**config.mk**
```make
export PLATFORM = ihp-sg13g2
export DESIGN_NAME = fetch_stage
export DESIGN_NICKNAME = d
export VERILOG_FILES = /design/src/rtl/fetch_stage_pkg.sv /design/src/rtl/fetch_stage_pc_reg.sv /design/src/rtl/fetch_stage.sv
export SDC_FILE = /design/constraint.sdc
export NUM_CORES = 1
export LEC_CHECK = 0
export ABC_AREA = 1
export BUFFER_PORTS_ARGS = -buffer_cell sg13g2_buf_4
export CORE_ASPECT_RATIO = 0.8
export CORE_MARGIN = 20
export CORE_UTILIZATION = 45
export DETAILED_ROUTE_END_ITERATION = 8
export PLACE_DENSITY_LB_ADDON = 0.3
export SYNTH_ARGS = -nofsm -noshare
export SYNTH_HDL_FRONTEND = slang
export SYNTH_SLANG_ARGS = --single-unit
```
**constraint.sdc**
```tcl
create_clock -name clk -period 1.4 [get_ports clk]
set_input_delay 0 -clock clk [delete_from_list [all_inputs] [get_ports clk]]
set_output_delay 0 -clock clk [all_outputs]
set_load 0.05 [all_outputs]
```
**src/rtl/fetch_stage_pkg.sv**
```systemverilog
// Shared fetch/decode definitions: reserved instruction words, opcode field
// position and the fetch FSM state encoding.
package fetch_stage_pkg;

    localparam logic [15:0] NOP_INSTR  = 16'h0000;
    localparam logic [15:0] HALT_INSTR = 16'hFFFF;

    localparam int OPCODE_MSB = 15;
    localparam int OPCODE_LSB = 13;

    typedef enum logic {
        ST_RUN  = 1'b0,
        ST_HALT = 1'b1
    } fetch_state_t;

    function automatic logic is_halt(input logic [15:0] instr);
        return (instr == HALT_INSTR);
    endfunction

    function automatic logic [2:0] opcode_of(input logic [15:0] instr);
        return instr[OPCODE_MSB:OPCODE_LSB];
    endfunction

endpackage

```
**src/rtl/fetch_stage_pc_reg.sv**
```systemverilog
// Program counter: reset, load of a redirect target, hold, or increment
// wrapping modulo 2^ADDR_W. Priority: reset > load > hold > increment.
module pc_reg #(
    parameter logic [15:0] RESET_PC = 16'h0000,
    parameter int          ADDR_W   = 16
) (
    input  logic              clk,
    input  logic              reset,
    input  logic              hold,
    input  logic              load,
    input  logic [ADDR_W-1:0] target,
    output logic [ADDR_W-1:0] pc
);

    logic [ADDR_W-1:0] pc_r;
    logic [ADDR_W-1:0] pc_inc_s;

    // Natural overflow of the adder gives the wrap with no carry flag.
    always_comb begin
        pc_inc_s = pc_r + {{(ADDR_W-1){1'b0}}, 1'b1};
    end

    // PC state update.
    always_ff @(posedge clk) begin
        if (reset) begin
            pc_r <= RESET_PC[ADDR_W-1:0];
        end else if (load) begin
            pc_r <= target;
        end else if (hold) begin
            pc_r <= pc_r;
        end else begin
            pc_r <= pc_inc_s;
        end
    end

    assign pc = pc_r;

endmodule

```
**src/rtl/fetch_stage.sv**
```systemverilog
// Instruction fetch stage: PC, RUN/HALT control and the IF/ID buffer feeding
// decode. Memory read is combinational on the current PC.
module fetch_stage
    import fetch_stage_pkg::*;
#(
    parameter logic [15:0] RESET_PC = 16'h0000,
    parameter int          ADDR_W   = 16
) (
    input  logic              clk,
    input  logic              reset,
    input  logic              stall,
    input  logic              branch_taken,
    input  logic [ADDR_W-1:0] branch_target,
    output logic [ADDR_W-1:0] imem_addr,
    input  logic [15:0]       imem_data,
    output logic [15:0]       instruction_buf,
    output logic [ADDR_W-1:0] pc_buf,
    output logic              valid_buf,
    output logic              halted,
    output logic [15:0]       fetch_count
);

    fetch_state_t      state_r;
    logic [15:0]       instr_r;
    logic [ADDR_W-1:0] pc_buf_r;
    logic              valid_r;
    logic              halted_r;
    logic [15:0]       count_r;
    logic [ADDR_W-1:0] pc_s;
    logic              pc_hold_s;
    logic              halt_seen_s;

    // PC is frozen on stall, on the fetch of a HALT word, and while halted.
    always_comb begin
        halt_seen_s = is_halt(imem_data);
        if (state_r == ST_HALT) begin
            pc_hold_s = 1'b1;
        end else begin
            pc_hold_s = stall | halt_seen_s;
        end
    end

    pc_reg #(
        .RESET_PC (RESET_PC),
        .ADDR_W   (ADDR_W)
    ) u_pc_reg (
        .clk    (clk),
        .reset  (reset),
        .hold   (pc_hold_s),
        .load   (branch_taken),
        .target (branch_target),
        .pc     (pc_s)
    );

    // Fetch FSM and IF/ID buffer.
    always_ff @(posedge clk) begin
        if (reset) begin
            state_r  <= ST_RUN;
            instr_r  <= NOP_INSTR;
            pc_buf_r <= {ADDR_W{1'b0}};
            valid_r  <= 1'b0;
            halted_r <= 1'b0;
            count_r  <= 16'h0000;
        end else begin
            case (state_r)
                ST_RUN: begin
                    if (branch_taken) begin
                        instr_r <= NOP_INSTR;
                        valid_r <= 1'b0;
                    end else if (stall) begin
                        instr_r <= instr_r;
                        valid_r <= valid_r;
                    end else begin
                        instr_r  <= imem_data;
                        pc_buf_r <= pc_s;
                        valid_r  <= 1'b1;
                        if (count_r != 16'hFFFF) begin
                            count_r <= count_r + 16'h0001;
                        end
                        if (halt_seen_s) begin
                            state_r  <= ST_HALT;
                            halted_r <= 1'b1;
                        end
                    end
                end
                ST_HALT: begin
                    instr_r <= NOP_INSTR;
                    valid_r <= 1'b0;
                    if (branch_taken) begin
                        state_r  <= ST_RUN;
                        halted_r <= 1'b0;
                    end
                end
                default: begin
                    state_r  <= ST_RUN;
                    halted_r <= 1'b0;
                    instr_r  <= NOP_INSTR;
                    valid_r  <= 1'b0;
                end
            endcase
        end
    end

    assign imem_addr       = pc_s;
    assign instruction_buf = instr_r;
    assign pc_buf          = pc_buf_r;
    assign valid_buf       = valid_r;
    assign halted          = halted_r;
    assign fetch_count     = count_r;

endmodule
```
* Word level (Yosys, flattened, before mapping)
Cells that the tools add are included.
Operators by class: muxes and demuxes 19, equality and inequality tests 8, bitwise gates (word level) 4, $add $sub $neg 2, reductions and logical operators 3
Operators with widths (count):
- two-way mux 16 bit | 4
- adder 16 x 1 -> 16 bit, second input constant | 2
- case mux 16 bit (2 select lines) | 1
- equality test 16 bit, second input constant | 1
- != test 16 bit, second input constant | 1
- two-way mux 1 bit | 11
- != test 2 bit, second input constant | 5
- AND reduction 4 bit | 2
- case mux 1 bit (2 select lines) | 3
- != test 3 bit, second input constant | 1
- NOT 1 bit | 3
- AND reduction 3 bit | 1
- bitwise OR 1 bit | 1
Storage, ports and cells: input bits 36, flip-flop bits (word level) 67, output and inout bits 66

* Longest topological paths before layout
Gate-level depths: netlist of the first run.
depth in word-level cells 5, depth in mapped cells 11, depth with buffers taken out 11

* By module
A second synthesis of the first run with hierarchy kept.
Second synthesis, totals: cell total of the unflattened synthesis 376, area, all modules 5941.0 µm²
By module, submodules not included:
- fetch_stage | instances 1, cells each 257, area each 4241.5 µm², seq. area each 2498.4 µm²
- pc_reg | instances 1, cells each 119, area each 1699.6 µm², seq. area each 783.8 µm²

* Worst setup path after synthesis of the first run
Ideal clock, no wire load.
path type register to register, from reg u_pc_reg.pc_r[1] (netlist: u_pc_reg.pc[1]), to reg u_pc_reg.pc_r[15] (netlist: u_pc_reg.pc[15]), library setup time 0.126 ns, cell stages (with the launch flop) 12, arrival time 1.536 ns, slack -0.262 ns, path buffers 0, cell sequence dfrbpq_1 -> nand2_2 -> nor3_2 -> nand4_1 -> nor3_2 -> nand4_1 -> nor3_2 -> nand2_2 -> nand2_1 -> nand3_1 -> nand2_1 -> a21oi_1
Between the ends: word-level cells in the longest chain between the ends 3
Ends and longest elaborated chain:
- start, declared | RTL line fetch_stage_pc_reg.sv:15 | logic [ADDR_W-1:0] pc_r;
- start signal, assigned | RTL line fetch_stage_pc_reg.sv:26 | pc_r <= RESET_PC[ADDR_W-1:0];
- start signal, assigned | RTL line fetch_stage_pc_reg.sv:28 | pc_r <= target;
- start signal, assigned | RTL line fetch_stage_pc_reg.sv:30 | pc_r <= pc_r;
- adder 16 x 1 -> 16 bit | RTL line fetch_stage_pc_reg.sv:20 | pc_inc_s = pc_r + {{(ADDR_W-1){1'b0}}, 1'b1};
- two-way mux 16 bit | RTL line fetch_stage_pc_reg.sv:29 | end else if (hold) begin
- two-way mux 16 bit | RTL line fetch_stage_pc_reg.sv:27 | end else if (load) begin
Every way passes these cells. The select of a mux whose other input is x is not followed. A chain may end at the register's enable or synchronous reset.

* Worst setup path after layout of the first run
from reg u_pc_reg.pc_r[2] (netlist: u_pc_reg.pc[2]), to reg u_pc_reg.pc_r[13] (netlist: u_pc_reg.pc[13])
Same word-level chain as after synthesis.

==> impl_metrics.csv, run 1 <==
group,metric,value,unit
routing,routed_via_density,5.48,
finish,drive_gt1_frac,0.259,
finish,fillers,490,
sta,setup_viol,1,
logic_synthesis,synthXorXnorAreaFrac,0.00510,
finish,instances_no_fill,614,
sta,worst_slew_pin_slew,254,ps
sta,period_needed,1400,ps
critical_path,startpoint_type,"flop",
global_route,grt_pass1_vias,3296,
floorplan,nWellTaps,0,
sta,grt_setup_unrepaired,"true",
finish,final_core_util,0.764,
critical_path,critPathArrivalTime,1580,ps
routing,dr.first_iter.drc_count,157,
logic_synthesis,synth_cell_type_count,26,
logic_synthesis,syn_inst,347,
clock_network,path_clk_slew,30,ps
critical_path,cp_cell_sequence,"inv_4 > nor3_2 > nand4_1 > nor3_2 > nand4_1 > buf_1 > inv_2 > nand2_2 > nand2_1 > nand3_1 > a221oi_1",
floorplan,io_pins,102,
job,maxCapViolCount,0,
clock_network,clock-root-buffer,"buf_4",
routing,final_antenna_net_count,0,
routing,metal2_length,7.72,mm
floorplan,dieArea,23300,µm²
logic_synthesis,synth_top_cell_area_share,0.576,
logic_synthesis,synthSimpleGateAreaFrac,0.178,
critical_path,setup.worst_path.class,"flop to flop",
global_route,grt_antenna_before_repair,0,
logic_synthesis,avgSynthCellArea,16.4,µm²
logic_synthesis,synth_area,5700,µm²
pwr,total_power,4.75,mW
placement,dpl.hpwl,10.5,mm
logic_synthesis,synth_comb_area_leader,"simple AND/OR/NAND/NOR gates",
floorplan,fp.dieH,141,µm
logic_synthesis,synthMuxAreaShare,0,
finish,final_area,9040,µm²
logic_synthesis,synth_compound_area_frac,0.175,
finish,nets,637,
sta,setup_ws,-1.52,ps
status,status,"complete, but fails checks",
placement,place_congestion,0.540,
global_route,grt.overflow.total,0,
logic_synthesis,ys_warn_count,1,
sta,slew_violations,0,
floorplan,die_w,166,µm
finish,multi_input_area,2110,µm²
routing,drc,0,
global_route,grt_pass1_wl,21.9,mm
pwr,ir_drop,8.37,mV
logic_synthesis,synth_area_leaders,"dfrbpq_1 (58%), a21oi_1 (6.2%), o21ai_1 (5.7%), nor2_1 (5.0%), inv_1 (3.6%)",
routing,drt-total-wl,14.5,mm
global_route,grt_max_degree,17,
routing,first_pass_iters,4,
sta,drv_fanout,1,
finish,syn_to_final_growth,58.8,%
critical_path,cp_max_fo,4,
placement,preCtsSetupSlack,-34.1,ps
pwr,cellLeakagePower,253,nW
sta,max_freq,714,MHz
logic_synthesis,yosys.area.top_type,"dfrbpq_1",
placement,place_inst,529,
routing,num_vias,3362,
floorplan,start_util,0.481,
critical_path,crit_slowest_cell,"dfrbpq_2",
sta,setup_tns,-1.52,ps
hold_path,hp-class,"input port to flop",
sta,post-route-period-util,1.00,
logic_synthesis,ys.flop_type,"dfrbpq_1",
sta,slew_headroom,0.899,
clock_network,clk_latency,330,ps
clock_network,cts_tree,"done",
critical_path,max_stage_delay,220,ps
sta,skew,5.75,ps
clock_network,clockBufferDepth,2,
placement,dpl_cell_area,7770,µm²
logic_synthesis,ys_seq_area_frac,0.576,
logic_synthesis,ys_ff_latch,67,
pwr,powerDensity,525,nW/µm²
status,violations,"fanout limit, setup timing",
global_route,track_usage,0.0828,
routing,wl_metal4,592,µm
clock_network,cts.sinks,67,
sta,holdWs,214,ps
floorplan,coreArea,11800,µm²
finish,ff_latch_area,3300,µm²
floorplan,rows,25,
sta,hold_violations,0,
placement,port_buffers,101,
finish,num_antenna_cells,0,
critical_path,crit_path_end_kind,"flop",
critical_path,required,1570,ps
routing,metal3_length,6.15,mm
routing,post_drt_wl_per_cell,23.5,µm
clock_network,htree_levels,4,
clock_network,cts_buffers,17,
## worst max-delay path: cells and delay by family, from the launching register on
family                 cells  cell delay [ps]
and+or+nand+nor            7              680
DFF                        1              220
buffers and inverters      3              190
AOI/OAI and AO/OA          1              160
## Yosys cell counts (all sizes together), types with 2 or more instances
| master | n |
|---|---|
| dfrbpq | 67 |
| inv | 40 |
| a21oi | 39 |
| nor2 | 39 |
| o21ai | 36 |
| nand2 | 24 |
| nor3 | 24 |
| buf | 18 |
| a22oi | 16 |
| nand3 | 11 |
| a221oi | 9 |
| nand4 | 9 |
| nand2b | 4 |
| nor2b | 3 |
| and3 | 2 |
| nor4 | 2 |
## report_power, final
group          switching, mW  total [mW]  internal (mW)
logic                  0.320       0.554          0.234
clock network          0.564        1.47          0.904
registers             0.0402        2.72           2.68
## timing repair
item	4_1_cts	5_1_grt
hold buffers	37	0
pin swaps	0	5
setup buffers	1	15
hold endpoints to repair	37	0
endpoints found under the setup margin	5	24
resized for setup	2	19
## placed cells by master, fill, tap and decap left out
cell           count
buf_2              7
nand2_1           18
buf_4            103
a21oi_1           38
nand4_1            9
inv_2              3
dlygate4sd3_1     37
a22oi_1           16
dfrbpq_1          59
inv_1             49
tiehi             67
o21ai_1           36
buf_8             16
and3_1             2
nand2b_1           4
a221oi_1           9
buf_1             43
nand2_2            6
a21o_1             1
nor3_2             6
nor2b_1            1
nor4_1             2
inv_4              1
nor2_1            33
nor3_1            18
xor2_1             1
nor2b_2            2
a21oi_2            1
dfrbpq_2           8
nor2_2             6
xnor2_1            1
nand3_1           11
## layer usage
metal	GRT usage	share of wire
Metal4	0	0.041
Metal2	0.213	0.53
Metal3	0.130	0.43
Metal5	0	0
## cells by family after synthesis
logic type / Yosys count
AOI/OAI and AO/OA: 101
and+or+nand+nor: 118
DFF: 67
buffers and inverters: 58
xor gates and xnor gates: 2
other: 1
## path summary, 6_finish.rpt
kind | startpoint | endpoint | slack, ps | depth (start not counted)
hold / removal | reset | instruction_buf[7]$_SDFFE_PP0P_ | 210 | 3
setup / recovery | u_pc_reg.pc[2]$_SDFFE_PP0P_ | u_pc_reg.pc[13]$_SDFFE_PP0P_ | -2 | 11
setup reg to reg | u_pc_reg.pc[2]$_SDFFE_PP0P_ | u_pc_reg.pc[13]$_SDFFE_PP0P_ | -2 | 11
hold reg to reg | halted$_SDFFE_PP0P_ | halted$_SDFFE_PP0P_ | 320 | 2
## area by class of cell
cell class,count,area share
clock buffer,19,0.0449
multi-input combinational,221,0.233
sequential,67,0.364
clock inverter,13,0.00782
timing repair buffer,187,0.270
tie,67,0.0538
inverter,40,0.0253
No activity file was read; power rests on OpenSTA's default activity.
==> inputs of run 2 (changes only) <==
MAX_ROUTING_LAYER = Metal4   (was not set)
SYNTH_HIERARCHICAL = 1   (was not set)
==> impl_metrics.csv, run 2 <==
group,metric,value,unit
status,status,"complete, but fails checks",
status,violations,"fanout limit, setup timing",
sta,skew,7.34,ps
critical_path,crit_slowest_cell,"dfrbpq_2",
logic_synthesis,synth_cell_type_count,28,
finish,final_core_util,0.748,
floorplan,nWellTaps,0,
global_route,grt_antenna_before_repair,0,
sta,setup_viol,16,
clock_network,cts.sinks,67,
placement,dpl.hpwl,10.7,mm
sta,slew_headroom,0.910,
sta,max_freq,640,MHz
pwr,p_int,3.81,mW
sta,slew_violations,0,
clock_network,clock-root-buffer,"buf_4",
routing,drt-total-wl,15.1,mm
logic_synthesis,synth_area_leaders,"dfrbpq_1 (55%), a21oi_1 (6.9%), a22oi_1 (5.5%), inv_1 (4.8%), nand2_1 (4.3%)",
floorplan,fp.dieH,143,µm
floorplan,start_util,0.472,
clock_network,clk_latency,340,ps
critical_path,setup.worst_path.class,"flop to flop",
critical_path,cp_cell_sequence,"nand2_2 > nor3_2 > nand4_1 > nor3_2 > nand3_1 > nor3_2 > nand3_1 > buf_2 > buf_8 > nand3_1 > nand2_1 > nor2_1",
global_route,grt.overflow.total,0,
sta,setup_ws,-162,ps
pwr,switchingPower,917,µW
sta,period_needed,1560,ps
floorplan,coreArea,12600,µm²
finish,final_cell_mix,"buf_4 (102), tiehi (67), inv_1 (63)",
clock_network,path_clk_slew,30,ps
logic_synthesis,yosys.area.top_type,"dfrbpq_1",
pwr,ir_drop,8.92,mV
pwr,switching_share,0.194,
routing,post_drt_wl_per_cell,23.0,µm
pwr,combinationalPowerShare,0.113,
clock_network,cts_tree,"done",
global_route,track_usage,0.118,
routing,drc,0,
clock_network,cts_buffers,17,
logic_synthesis,synth_area,5940,µm²
routing,routed_via_density,5.21,
finish,final_area,9430,µm²
logic_synthesis,avgSynthCellArea,15.8,µm²
floorplan,die_w,168,µm
routing,first_pass_iters,4,
finish,syn_to_final_growth,58.6,%
pwr,powerDensity,502,nW/µm²
logic_synthesis,synth_top_cell_area_share,0.552,
sta,setup_tns,-1940,ps
critical_path,startpoint_type,"flop",
sta,drv_fanout,1,
sta,grt_setup_unrepaired,"true",
global_route,grt_pass1_vias,3434,
global_route,grt_max_degree,17,
critical_path,crit_path_end_kind,"flop",
placement,place_congestion,0.696,
floorplan,dieArea,24100,µm²
logic_synthesis,ys.flop_type,"dfrbpq_1",
logic_synthesis,ys_warn_count,4,
pwr,total_power,4.73,mW
critical_path,max_stage_delay,190,ps
pwr,cellLeakagePower,278,nW
placement,port_buffers,101,
placement,dpl_cell_area,8130,µm²
sta,post-route-period-util,1.12,
logic_synthesis,ys_ff_latch,67,
logic_synthesis,synth_most_common_cell,"dfrbpq_1",
finish,final_common_cell,"buf_4",
routing,num_vias,3415,
critical_path,cp_max_fo,8,
routing,final_antenna_net_count,0,
clock_network,htree_levels,4,
logic_synthesis,ys_seq_area_frac,0.552,
critical_path,critPathArrivalTime,1780,ps
finish,nets,679,
critical_path,required,1610,ps
pwr,p_clk_frac,0.312,
hold_path,hp-class,"input port to flop",
sta,worst_slew_pin_slew,225,ps
global_route,grt_pass1_wl,22.7,mm
routing,dr.first_iter.drc_count,236,
sta,hold_violations,0,
finish,num_antenna_cells,0,
finish,drive_gt1_frac,0.276,
floorplan,rows,26,
logic_synthesis,synth_common_cells,"dfrbpq_1 (67), inv_1 (52), a21oi_1 (45)",
floorplan,io_pins,102,
job,maxCapViolCount,0,
logic_synthesis,syn_inst,376,
clock_network,clockBufferDepth,2,
pwr,seq_power_share,0.575,
## run 2: cell count changes after synthesis, moves of 5 or more
cell and delta:
nand2_1 +14, inv_1 +14, nor3_1 -14, nand2_2 +5, a221oi_1 -7, a21oi_1 +6, a22oi_1 +14, o21ai_1 -17
nand3b_1 +5, nand3_1 +8
## run 2: cell families (layout without fill, tap and decap cells)
| family | Yosys count | after routing | share of synthesized area |
|---|---|---|---|
| and+or+nand+nor | 133 | 133 | 0.198 |
| AOI/OAI and AO/OA | 99 | 99 | 0.164 |
| buffers and inverters | 72 | 287 | 0.0754 |
| DFF | 67 | 67 | 0.552 |
| xor gates and xnor gates | 3 | 3 | 0.00733 |
| other | 2 | 67 | 0.00244 |
## run 2: path summary, 6_finish.rpt
| path | from | cells after the start | slack [ps] | to |
|---|---|---|---|---|
| hold / removal | stall | 4 | 60 | pc_buf[5]$_SDFFE_PP0P_ |
| setup / recovery | fetch_count[0]$_SDFFE_PP0P_ | 12 | -160 | fetch_count[6]$_SDFFE_PP0P_ |
| setup reg to reg | fetch_count[0]$_SDFFE_PP0P_ | 12 | -160 | fetch_count[6]$_SDFFE_PP0P_ |
| hold reg to reg | u_pc_reg/pc[1]$_SDFFE_PP0P_ | 2 | 310 | pc_buf[1]$_SDFFE_PP0P_ |
## run 2: repair_timing
item | in CTS | in global routing
endpoints found under the hold margin | 38 | 0
pin swaps | 0 | 5
endpoints found under the setup margin | 16 | 30
gates resized for setup | 10 | 20
setup buffers | 4 | 11
hold buffers | 35 | 0
## run 2: area by class of cell
type                    instances  area, µm²
clock inverters                13       70.8
flip-flops and latches         67       3300
repair buffers                201       2550
tie cells                      67        486
fillers                       540       3170
multi-input cells             235       2310
inverters                      54        301
clock buffers                  19        406
## run 2: per-stage QoR
stage / worst slack, ps / instances / hold slack, ps
global route: -285 / 656 / 30.7
finish: -162 / 656 / 55.1
CTS: -84.4 / 645 / 35.7
detailed placement: -114 / 574 / 171
global placement: 18.6 / 574 / 168
floorplan: -170 / 441 / 52.7
## run 2: worst max-delay path, delay by kind of cell, from the launching register on
family / cells / cell delay (ps)
AND/OR/NAND/NOR: 10 / 1050
flip-flops: 1 / 190
buffers and inverters: 2 / 210
## run 2: power by group through the flow
stage	clock network [mW]	registers, mW	logic, mW
2_1_floorplan	0	2.85	0.136
3_3_place_gp	0	2.75	0.445
3_5_place_dp	0	2.75	0.451
4_1_cts	1.50	2.72	0.515
5_1_grt	1.59	2.73	0.570
6_report	1.48	2.72	0.533
## run 2: layer usage
| metal | wire length, µm | global-route usage | share of wire |
|---|---|---|---|
| Metal4 | 472 | 0 | 0.031 |
| Metal5 | 0 | - | 0 |
| Metal3 | 6390 | 0.127 | 0.42 |
| Metal2 | 8230 | 0.222 | 0.55 |
==> inputs of run 3 (changes only) <==
REMOVE_ABC_BUFFERS = 1   (was not set)
==> impl_metrics.csv, run 3 (synthesis gave the netlist of run 2 again) <==
group,metric,value,unit
clock_network,clk_latency,330,ps
sta,slew_headroom,0.895,
job,maxCapViolCount,0,
critical_path,crit_path_end_kind,"flop",
critical_path,setup.worst_path.class,"flop to flop",
global_route,track_usage,0.115,
pwr,powerDensity,493,nW/µm²
critical_path,critical_path_depth,11,
critical_path,crit_slowest_cell,"dfrbpq_2",
status,violations,"fanout limit, setup timing",
pwr,ir_drop,6.16,mV
sta,grt_setup_unrepaired,"true",
finish,final_common_cell,"buf_4",
critical_path,max_stage_delay,190,ps
floorplan,nWellTaps,0,
routing,dr.first_iter.drc_count,223,
pwr,cellLeakagePower,272,nW
sta,post-route-period-util,1.09,
critical_path,rr_worst_depth,11,
placement,preCtsSetupSlack,-74.4,ps
critical_path,critPathArrivalTime,1740,ps
critical_path,required,1610,ps
clock_network,clockBufferDepth,2,
finish,fillers,538,
critical_path,r2r-start,"fetch_count[2]$_SDFFE_PP0P_",
routing,routed_via_density,5.12,
placement,port_buffers,101,
critical_path,cp_cell_sequence,"inv_2 > nor3_2 > nand4_1 > nor3_2 > nand3_1 > nor3_2 > nand3_1 > buf_4 > nand2_2 > buf_2 > a21oi_2",
critical_path,crit_top_cell,"nor3_2",
critical_path,rrSetupSlack,-130,ps
finish,syn_to_final_growth,59.9,%
sta,max_freq,653,MHz
clock_network,path_clk_slew,30,ps
critical_path,crit_end,"fetch_count[0]$_SDFFE_PP0P_",
routing,drc,0,
sta,setup_viol,20,
sta,period_needed,1530,ps
status,status,"complete, but fails checks",
floorplan,rows,26,
finish,num_antenna_cells,0,
placement,dpl.hpwl,10.9,mm
critical_path,cpLargestDelayFamily,"simple AND/OR/NAND/NOR gates",
critical_path,cp_max_fo,6,
placement,place_congestion,0.671,
sta,setup_tns,-1680,ps
critical_path,r2r_end,"fetch_count[0]$_SDFFE_PP0P_",
sta,drv_fanout,1,
sta,slew_violations,0,
floorplan,io_pins,102,
routing,post_drt_wl_per_cell,22.4,µm
sta,setup_ws,-131,ps
floorplan,dieArea,24100,µm²
clock_network,htree_levels,4,
finish,nets,692,
floorplan,coreArea,12600,µm²
finish,final_cell_mix,"buf_4 (104), buf_1 (68), tiehi (67)",
clock_network,cts_buffers,17,
critical_path,cp_num_buf_inv,3,
hold_path,hp-class,"input port to flop",
critical_path,startpoint,"fetch_count[2]$_SDFFE_PP0P_",
routing,final_antenna_net_count,0,
clock_network,cts.sinks,67,
finish,ff_latch_area,3290,µm²
sta,hold_violations,0,
routing,first_pass_iters,4,
floorplan,die_w,168,µm
clock_network,cts_tree,"done",
global_route,grt_antenna_before_repair,0,
sta,skew,3.20,ps
routing,drt-total-wl,14.9,mm
finish,multi_input_area,2320,µm²
routing,num_vias,3412,
critical_path,startpoint_type,"flop",
global_route,grt.overflow.total,0,
clock_network,clock-root-buffer,"buf_4",
floorplan,fp.dieH,143,µm
finish,drive_gt1_frac,0.271,
global_route,grt_max_degree,17,
global_route,grt_pass1_wl,22.4,mm
sta,worst_slew_pin_slew,263,ps
global_route,grt_pass1_vias,3504,
floorplan,start_util,0.472,
==> run 3: how the worst min path moves through the flow <==
| stage | startpoint | to | slack [ps] | cells past startpoint |
|---|---|---|---|---|
| 6_report | branch_taken | u_pc_reg/pc[1]$_SDFFE_PP0P_ | 80 | 4 |
| 4_1_cts | branch_taken | u_pc_reg/pc[1]$_SDFFE_PP0P_ | 30 | 4 |
| 3_5_place_dp | reset | u_pc_reg/pc[0]$_SDFFE_PP0P_ | 160 | 2 |
| 5_1_grt | branch_taken | u_pc_reg/pc[1]$_SDFFE_PP0P_ | 70 | 4 |
| 2_1_floorplan | reset | fetch_count[10]$_SDFFE_PP0P_ | 50 | 1 |
| 3_3_place_gp | reset | u_pc_reg/pc[0]$_SDFFE_PP0P_ | 160 | 2 |
==> run 3: area by class of cell <==
cell class,count,share of cell area
clock inverter,13,0.00745
tie,67,0.0512
clock buffer,17,0.0412
multi-input combinational,235,0.244
inverter,54,0.0321
sequential,67,0.347
timing repair buffer,214,0.278
==> run 3: timing repair <==
action                                  4_1_cts  5_1_grt
endpoints found under the hold margin        42        3
endpoints found under the setup margin       17       31
hold buffers                                 36        3
pin swaps                                     0       16
setup buffers                                15       17
resized for setup                             6       32
==> run 3: through the flow <==
step	util	area [µm²]	instances	hold WS (ps)	total power [mW]
floorplan	-	6260	423	52.7	2.97
global placement	0.641	8080	570	157	3.18
detailed placement	0.641	8080	570	164	3.19
CTS	0.735	9260	651	30.7	4.69
global route	0.754	9500	667	69.9	4.83
finish	0.754	9500	667	79.2	4.68
==> run 3: tightest hold or removal path: stages <==
cell and delay (ps):
buf_4 60, buf_1 140, a21oi_1 80, a221oi_1 80
==> run 3: metal layers <==
| metal | part of all wire | wire [µm] | up-vias | global-route usage |
|---|---|---|---|---|
| Metal1 | - | - | 1827 | - |
| Metal2 | 0.58 | 8590 | 1517 | 0.224 |
| Metal3 | 0.40 | 5900 | 68 | 0.119 |
| Metal4 | 0.029 | 431 | 0 | 0.00235 |
| Metal5 | 0 | 0 | - | - |
==> run 3: where the power goes <==
group          internal, mW  switching, mW  total [mW]
Combinational         0.229          0.302       0.531
Sequential             2.68         0.0380        2.72
Clock                 0.888          0.549        1.44
Total                  3.80          0.889        4.68
